### src/rtl/ls_queue.sv
// In-order load/store queue: snoops the ALU and LS CDBs, issues from head to memory, broadcasts load results.
// Optional LSQ_ALLOC_BYPASS_EN: capture same-cycle CDB values into operands at allocation.
module ls_queue #(
  parameter int LSQ_DEPTH = 8,
  parameter int ROB_TAG_W = 4,
  parameter int DATA_W    = 32
) (
  input  logic                 clk,
  input  logic                 rst,
  input  logic                 ena,
  input  logic                 in_alloc_ena,
  input  logic                 in_alloc_is_store,
  input  logic [1:0]           in_alloc_width,
  input  logic                 in_alloc_signed,
  input  logic [ROB_TAG_W-1:0] in_alloc_rob_tag,
  input  logic [ROB_TAG_W-1:0] in_alloc_base_tag,
  input  logic [DATA_W-1:0]    in_alloc_base_value,
  input  logic [ROB_TAG_W-1:0] in_alloc_data_tag,
  input  logic [DATA_W-1:0]    in_alloc_data_value,
  input  logic [DATA_W-1:0]    in_alloc_offset,
  output logic                 out_full,
  input  logic [ROB_TAG_W-1:0] in_cdb_rob_tag,
  input  logic [DATA_W-1:0]    in_cdb_value,
  input  logic [ROB_TAG_W-1:0] in_committed_rob_tag,
  input  logic                 in_misbranch,
  output logic                 out_mem_req,
  output logic                 out_mem_we,
  output logic [DATA_W-1:0]    out_mem_addr,
  output logic [DATA_W-1:0]    out_mem_wdata,
  output logic [1:0]           out_mem_width,
  input  logic                 in_mem_ack,
  input  logic [DATA_W-1:0]    in_mem_rdata,
  output logic [ROB_TAG_W-1:0] out_ls_cdb_rob_tag,
  output logic [DATA_W-1:0]    out_ls_cdb_value
);

  localparam int PTR_W = $clog2(LSQ_DEPTH);
  localparam logic [PTR_W:0]   CNT_ONE  = (PTR_W+1)'(1);
  localparam logic [PTR_W:0]   CNT_FULL = (PTR_W+1)'(LSQ_DEPTH);
  localparam logic [PTR_W-1:0] PTR_ONE  = PTR_W'(1);

  typedef enum logic [1:0] {IDLE, WAIT_MEM, DRAIN} state_t;

  logic                 r_valid     [LSQ_DEPTH];
  logic                 r_isStore   [LSQ_DEPTH];
  logic [1:0]           r_width     [LSQ_DEPTH];
  logic                 r_signed    [LSQ_DEPTH];
  logic [ROB_TAG_W-1:0] r_robTag    [LSQ_DEPTH];
  logic [ROB_TAG_W-1:0] r_baseTag   [LSQ_DEPTH];
  logic [DATA_W-1:0]    r_baseVal   [LSQ_DEPTH];
  logic [ROB_TAG_W-1:0] r_dataTag   [LSQ_DEPTH];
  logic [DATA_W-1:0]    r_dataVal   [LSQ_DEPTH];
  logic [DATA_W-1:0]    r_offset    [LSQ_DEPTH];
  logic                 r_committed [LSQ_DEPTH];
  logic [PTR_W-1:0]     r_head, r_tail;
  logic [PTR_W:0]       r_count;
  state_t               r_state;

  logic                 w_valid     [LSQ_DEPTH];
  logic                 w_isStore   [LSQ_DEPTH];
  logic [1:0]           w_width     [LSQ_DEPTH];
  logic                 w_signed    [LSQ_DEPTH];
  logic [ROB_TAG_W-1:0] w_robTag    [LSQ_DEPTH];
  logic [ROB_TAG_W-1:0] w_baseTag   [LSQ_DEPTH];
  logic [DATA_W-1:0]    w_baseVal   [LSQ_DEPTH];
  logic [ROB_TAG_W-1:0] w_dataTag   [LSQ_DEPTH];
  logic [DATA_W-1:0]    w_dataVal   [LSQ_DEPTH];
  logic [DATA_W-1:0]    w_offset    [LSQ_DEPTH];
  logic                 w_committed [LSQ_DEPTH];
  logic [PTR_W-1:0]     w_head, w_tail, w_idx;
  logic [PTR_W:0]       w_count, w_prefix;
  logic                 w_run, w_deq, w_headIsLoad;
  state_t               w_state;
  logic                 w_memReq, w_memWe;
  logic [DATA_W-1:0]    w_memAddr, w_memWdata;
  logic [1:0]           w_memWidth;
  logic [ROB_TAG_W-1:0] w_cdbTag;
  logic [DATA_W-1:0]    w_cdbValue;

  assign out_full = (r_count == CNT_FULL);

  function automatic logic [DATA_W-1:0] extendLoad(input logic [1:0] width, input logic sgn,
                                                   input logic [DATA_W-1:0] d);
    case (width)
      2'b00:   extendLoad = {{(DATA_W-8){sgn & d[7]}}, d[7:0]};
      2'b01:   extendLoad = {{(DATA_W-16){sgn & d[15]}}, d[15:0]};
      default: extendLoad = d;
    endcase
  endfunction

  // Next-state ordering: snoop, commit, flush (keeps committed prefix), dequeue, then alloc.
  always_comb begin
    w_valid = r_valid; w_isStore = r_isStore; w_width = r_width; w_signed = r_signed;
    w_robTag = r_robTag; w_baseTag = r_baseTag; w_baseVal = r_baseVal;
    w_dataTag = r_dataTag; w_dataVal = r_dataVal; w_offset = r_offset;
    w_committed = r_committed;
    w_head = r_head; w_tail = r_tail; w_count = r_count; w_idx = r_head;
    w_prefix = '0; w_run = 1'b1;
    w_state = r_state;
    w_memReq = out_mem_req; w_memWe = out_mem_we; w_memAddr = out_mem_addr;
    w_memWdata = out_mem_wdata; w_memWidth = out_mem_width;
    w_cdbTag = '0; w_cdbValue = '0;
    w_deq = (r_state == WAIT_MEM) && in_mem_ack;
    w_headIsLoad = !r_isStore[r_head];

    for (int i = 0; i < LSQ_DEPTH; i++) begin
      if (r_valid[i]) begin
        if (in_cdb_rob_tag != '0 && r_baseTag[i] == in_cdb_rob_tag) begin
          w_baseTag[i] = '0; w_baseVal[i] = in_cdb_value;
        end else if (out_ls_cdb_rob_tag != '0 && r_baseTag[i] == out_ls_cdb_rob_tag) begin
          w_baseTag[i] = '0; w_baseVal[i] = out_ls_cdb_value;
        end
        if (in_cdb_rob_tag != '0 && r_dataTag[i] == in_cdb_rob_tag) begin
          w_dataTag[i] = '0; w_dataVal[i] = in_cdb_value;
        end else if (out_ls_cdb_rob_tag != '0 && r_dataTag[i] == out_ls_cdb_rob_tag) begin
          w_dataTag[i] = '0; w_dataVal[i] = out_ls_cdb_value;
        end
        if (in_committed_rob_tag != '0 && r_robTag[i] == in_committed_rob_tag)
          w_committed[i] = 1'b1;
      end
    end

    for (int i = 0; i < LSQ_DEPTH; i++) begin
      w_idx = r_head + PTR_W'(i);
      if (w_run && w_valid[w_idx] && w_isStore[w_idx] && w_committed[w_idx])
        w_prefix = w_prefix + CNT_ONE;
      else
        w_run = 1'b0;
    end

    if (in_misbranch) begin
      for (int i = 0; i < LSQ_DEPTH; i++)
        if (!w_committed[i]) w_valid[i] = 1'b0;
      w_tail  = r_head + w_prefix[PTR_W-1:0];
      w_count = w_prefix;
    end

    // A flushed head load is already gone; its ack only releases the bus.
    if (w_deq && !(in_misbranch && w_headIsLoad)) begin
      w_valid[r_head] = 1'b0;
      w_head  = r_head + PTR_ONE;
      w_count = w_count - CNT_ONE;
    end

    if (in_alloc_ena && !out_full && !in_misbranch) begin
      w_valid[r_tail]     = 1'b1;
      w_isStore[r_tail]   = in_alloc_is_store;
      w_width[r_tail]     = in_alloc_width;
      w_signed[r_tail]    = in_alloc_signed;
      w_robTag[r_tail]    = in_alloc_rob_tag;
      w_baseTag[r_tail]   = in_alloc_base_tag;
      w_baseVal[r_tail]   = in_alloc_base_value;
      w_dataTag[r_tail]   = in_alloc_data_tag;
      w_dataVal[r_tail]   = in_alloc_data_value;
      w_offset[r_tail]    = in_alloc_offset;
      w_committed[r_tail] = 1'b0;
`ifdef LSQ_ALLOC_BYPASS_EN
      if (in_cdb_rob_tag != '0 && in_alloc_base_tag == in_cdb_rob_tag) begin
        w_baseTag[r_tail] = '0; w_baseVal[r_tail] = in_cdb_value;
      end else if (out_ls_cdb_rob_tag != '0 && in_alloc_base_tag == out_ls_cdb_rob_tag) begin
        w_baseTag[r_tail] = '0; w_baseVal[r_tail] = out_ls_cdb_value;
      end
      if (in_cdb_rob_tag != '0 && in_alloc_data_tag == in_cdb_rob_tag) begin
        w_dataTag[r_tail] = '0; w_dataVal[r_tail] = in_cdb_value;
      end else if (out_ls_cdb_rob_tag != '0 && in_alloc_data_tag == out_ls_cdb_rob_tag) begin
        w_dataTag[r_tail] = '0; w_dataVal[r_tail] = out_ls_cdb_value;
      end
`endif
      w_tail  = r_tail + PTR_ONE;
      w_count = w_count + CNT_ONE;
    end

    // Issue looks at the head as it will be after this edge, so the request register fills one cycle later.
    case (r_state)
      IDLE: begin
        if (w_valid[w_head] && w_baseTag[w_head] == '0 &&
            (!w_isStore[w_head] || (w_dataTag[w_head] == '0 && w_committed[w_head]))) begin
          w_state    = WAIT_MEM;
          w_memReq   = 1'b1;
          w_memWe    = w_isStore[w_head];
          w_memAddr  = w_baseVal[w_head] + w_offset[w_head];
          w_memWidth = w_width[w_head];
          if (w_isStore[w_head]) w_memWdata = w_dataVal[w_head];
        end
      end
      WAIT_MEM: begin
        if (in_mem_ack) begin
          w_state  = IDLE;
          w_memReq = 1'b0;
          if (w_headIsLoad && !in_misbranch) begin
            w_cdbTag   = r_robTag[r_head];
            w_cdbValue = extendLoad(r_width[r_head], r_signed[r_head], in_mem_rdata);
          end
        end else if (in_misbranch && w_headIsLoad) begin
          w_state = DRAIN;
        end
      end
      DRAIN: begin
        if (in_mem_ack) begin
          w_state  = IDLE;
          w_memReq = 1'b0;
        end
      end
      default: w_state = IDLE;
    endcase
  end

  always_ff @(posedge clk) begin
    if (rst) begin
      for (int i = 0; i < LSQ_DEPTH; i++) begin
        r_valid[i] <= 1'b0; r_isStore[i] <= 1'b0; r_width[i] <= '0; r_signed[i] <= 1'b0;
        r_robTag[i] <= '0; r_baseTag[i] <= '0; r_baseVal[i] <= '0; r_dataTag[i] <= '0;
        r_dataVal[i] <= '0; r_offset[i] <= '0; r_committed[i] <= 1'b0;
      end
      r_head <= '0; r_tail <= '0; r_count <= '0;
      r_state <= IDLE;
      out_mem_req <= 1'b0; out_mem_we <= 1'b0; out_mem_addr <= '0;
      out_mem_wdata <= '0; out_mem_width <= '0;
      out_ls_cdb_rob_tag <= '0; out_ls_cdb_value <= '0;
    end else if (ena) begin
      r_valid <= w_valid; r_isStore <= w_isStore; r_width <= w_width; r_signed <= w_signed;
      r_robTag <= w_robTag; r_baseTag <= w_baseTag; r_baseVal <= w_baseVal;
      r_dataTag <= w_dataTag; r_dataVal <= w_dataVal; r_offset <= w_offset;
      r_committed <= w_committed;
      r_head <= w_head; r_tail <= w_tail; r_count <= w_count;
      r_state <= w_state;
      out_mem_req <= w_memReq; out_mem_we <= w_memWe; out_mem_addr <= w_memAddr;
      out_mem_wdata <= w_memWdata; out_mem_width <= w_memWidth;
      out_ls_cdb_rob_tag <= w_cdbTag; out_ls_cdb_value <= w_cdbValue;
    end
  end

endmodule

### config.mk
export PLATFORM = ihp-sg13g2
export DESIGN_NAME = ls_queue
export DESIGN_NICKNAME = d
export VERILOG_FILES = /design/src/rtl/ls_queue.sv
export SDC_FILE = /design/constraint.sdc
export NUM_CORES = 2
export LEC_CHECK = 0
export BUFFER_PORTS_ARGS = -buffer_cell sg13g2_buf_2
export CAP_MARGIN = 25
export CORE_MARGIN = 22
export CORE_UTILIZATION = 60
export DETAILED_ROUTE_END_ITERATION = 8
export PLACE_DENSITY = 0.79
export SYNTH_ARGS = -nofsm -noshare
export SYNTH_HDL_FRONTEND = slang
export SYNTH_SLANG_ARGS = --single-unit
### constraint.sdc
create_clock -name clk -period 4.12 [get_ports clk]
set_input_delay 0 -clock clk [delete_from_list [all_inputs] [get_ports clk]]
set_output_delay 0 -clock clk [all_outputs]
set_load 0.05 [all_outputs]
==> impl_metrics.json <==
{
  "outcome": "complete, but fails checks",
  "violations": "fanout limit, setup timing",
  "slew_violations": 0,
  "r2r-start": "r_state[0]",
  "ff2ff_setup_slack_ns": -0.10,
  "nets": 12400,
  "setup_slack_ns": -0.105,
  "ff2ff_path_depth": 26,
  "dr.pass1.iters": 6,
  "grt_use_total": 0.192,
  "antenna_found_initial": 3,
  "cts-buffers-inserted": 178,
  "dp_worst_setup_slack_ns": -0.440,
  "wl_um": 433000,
  "grt_max_degree": 17,
  "finalPower_mw": 26.1,
  "synth.avg_cell_area_um2": 13.6,
  "setup_viol": 3,
  "post_drt_wl_per_cell_um": 35.3,
  "arrival_ns": 4.54,
  "metal4_length_um": 60700,
  "cts_max_level": 5,
  "wl_metal2_um": 178000,
  "path_clk_slew_ns": 0.03,
  "final_common_cell": "nand2_1",
  "worst_pin_slew_ns": 0.804,
  "min_to": "r_baseVal[197]",
  "synth_top_area_share": 0.359,
  "num_rows": 127,
  "via_per_inst": 7.08,
  "yosysSeqAreaShare": 0.359,
  "final_util": 0.696,
  "synth_area_um2": 140000,
  "finalClockSkew_ns": 0.0190,
  "tns_ns": -0.269,
  "clock-sinks": 1028,
  "dr.first_iter.drc_count": 9024,
  "dr_wl_metal3_um": 187000,
  "yosysWarnings": 1,
  "routabilityCongestion": 0.719,
  "drv_fanout": 1,
  "max_freq_ghz": 0.237,
  "fin_crit_sh": 1.03,
  "min_period_ns": 4.22,
  "worstSetupStartpointType": "register",
  "worstSkewPairLatency_ns": 0.44,
  "io_buffers": 294,
  "cap_violations": 0,
  "first_global_vias": 79000,
  "ys_types": 42,
  "r2r-end": "out_mem_addr[30]",
  "grt_remaining_overflow": 0,
  "chipHeight_um": 527,
  "fin_hold_ws_ns": 0.114,
  "final_cell_mix": "1590 x nand2_1, 1482 x buf_1, 1429 x nor2_1, 1208 x a21oi_1, 1028 x tiehi",
  "power_density_nw_per_um2": 162,
  "rsz0062_at_grt": "true",
  "taps": 0,
  "pin_count": 295,
  "min_path_type": "in2reg",
  "cts_buffer_depth": 4,
  "root_buffer": "buf_16",
  "drc": 0,
  "grt_first_pass_wirelength_um": 622000,
  "yosysTopAreaCell": "dfrbpq_1",
  "peakVddDrop_mv": 11.2,
  "worstHoldPathCells": 6,
  "postRouteAntennaNets": 0,
  "drive_gt1_frac": 0.0641,
  "fp.dieW_um": 527,
  "p_leak_nw": 5320,
  "synth_ff_type": "dfrbpq_1",
  "synth-seq-cells": 1028,
  "crit_start": "r_state[0]",
  "crit_path_end_kind": "register",
  "worstHoldStart": "in_cdb_value[5]",
  "crit_type": "reg2reg",
  "syn2layout_area_growth_pct": 15.1,
  "coreArea_um2": 232000,
  "dieArea_um2": 278000,
  "crit_fanout": 8,
  "vias": 86800,
  "initial_core_util": 0.604,
  "cts_tree": "built",
  "relSlewSlack": 0.679,
  "syn_inst": 10300,
  "finalHoldViolCount": 0,
  "critPathRequiredTime_ns": 4.43,
  "synth_area_leaders": "dfrbpq_1 36%, nand2_1 8.3%, a21oi_1 7.9%",
  "dp_hpwl_um": 341000
}
[metal layers]
metal	track usage	vias up	share of wire
Metal1	-	38800	-
Metal2	0.438	39700	0.41
Metal3	0.304	7646	0.43
Metal4	0.0362	722	0.14
Metal5	0.00517	-	0.017
[layout make-up]
cell class / count / area [µm²]
diodes: 1 / 5.44
repair buffers: 2135 / 18500
inverters: 153 / 842
clock inverters: 1 / 10.9
clock buffers: 179 / 8120
multi-input cells: 7732 / 76100
fillers: 11200 / 70500
tie cells: 1028 / 7460
flip-flops and latches: 1028 / 50400
[cells by family after synthesis]
| logic type | after synthesis | share of synthesized area |
|---|---|---|
| xor gates and xnor gates | 227 | 0.0235 |
| muxes | 518 | 0.0841 |
| and+or+nand+nor | 4565 | 0.265 |
| buffers and inverters | 1556 | 0.0996 |
| AOI/OAI and AO/OA | 2422 | 0.168 |
| other | 1 | 0.0000518 |
| DFF | 1028 | 0.359 |
[cells in the mapped netlist, types with 31 or more instances]
cell      instances
buf_8            79
or3_1            31
a21o_1           68
nand3_1         223
xor2_1          138
buf_2           165
nand2b_1         78
nor2_1         1440
nor4_1           91
and2_1           65
mux4_1          120
inv_1           149
nor3_1          576
a21oi_1        1216
buf_1          1035
mux2_1          397
nand2_1        1596
o21ai_1         715
a22oi_1         249
dfrbpq_1       1028
nor2b_1         203
nand4_1          38
xnor2_1          89
a221oi_1        169
and3_1           73
buf_4           109
or2_1            35
[metrics by stage]
step / cell area (µm²) / instances
finish: 161000 / 12300
global route: 161000 / 12300
detailed placement: 149000 / 11800
CTS: 161000 / 12200
global placement: 149000 / 11800
floorplan: 148000 / 11300
[worst max path at each step]
stage	slack, ns	to	cells past startpoint
6_report	-0.10	out_mem_addr[30]	26
5_1_grt	-0.20	out_mem_addr[30]	31
4_1_cts	0.007	out_mem_addr[30]	29
3_5_place_dp	-0.44	out_mem_addr[30]	26
3_3_place_gp	-0.29	out_mem_addr[30]	26
2_1_floorplan	0.53	out_mem_addr[31]	29
[power by group]
part           internal (mW)  switching, mW  total [mW]
registers               13.9          0.128        14.0
clock network           6.33           3.34        9.67
logic                  0.875           1.56        2.44
total                   21.1           5.02        26.1
[state kept, by name (all words and copies together) (netlist names)]
name / cells
r_baseVal: 256
r_dataVal: 256
r_offset: 256
out_ls_cdb_value: 32
out_mem_addr: 32
out_mem_wdata: 32
r_baseTag: 32
r_dataTag: 32
r_robTag: 32
r_width: 16
r_committed: 8
r_isStore: 8
r_signed: 8
r_valid: 8
out_ls_cdb_rob_tag: 4
r_count: 4
r_head: 3
r_tail: 3
out_mem_width: 2
r_state: 2
out_mem_req: 1
out_mem_we: 1
[repair_timing]
item                                    in CTS  in global routing
setup buffers                               20                 72
hold buffers                               163                  0
endpoints found under the hold margin      894                  0
pin swaps                                   21                 68
endpoints found under the setup margin       9                 10
gates resized for setup                     19                 93
[critical path, stage by stage, from the launching register on]
cell and delay [ns]:
dfrbpq_1 0.18, buf_1 0.16, nor2b_1 0.17, nand4_1 0.21, a221oi_1 0.37, o21ai_1 0.28, and4_1 0.17, nand4_1 0.06
nand4_1 0.29, buf_2 0.19, nor2b_1 0.10, a21oi_2 0.07, a21o_1 0.14, o21ai_1 0.09, a221oi_1 0.17, buf_2 0.14
o21ai_1 0.06, buf_2 0.10, a221oi_1 0.17, buf_2 0.14, nor4_2 0.06, nor4_2 0.24, or4_1 0.18, buf_2 0.11
a21oi_2 0.07, or4_1 0.16, nand3_1 0.05
(Power assumes the default switching activity.)
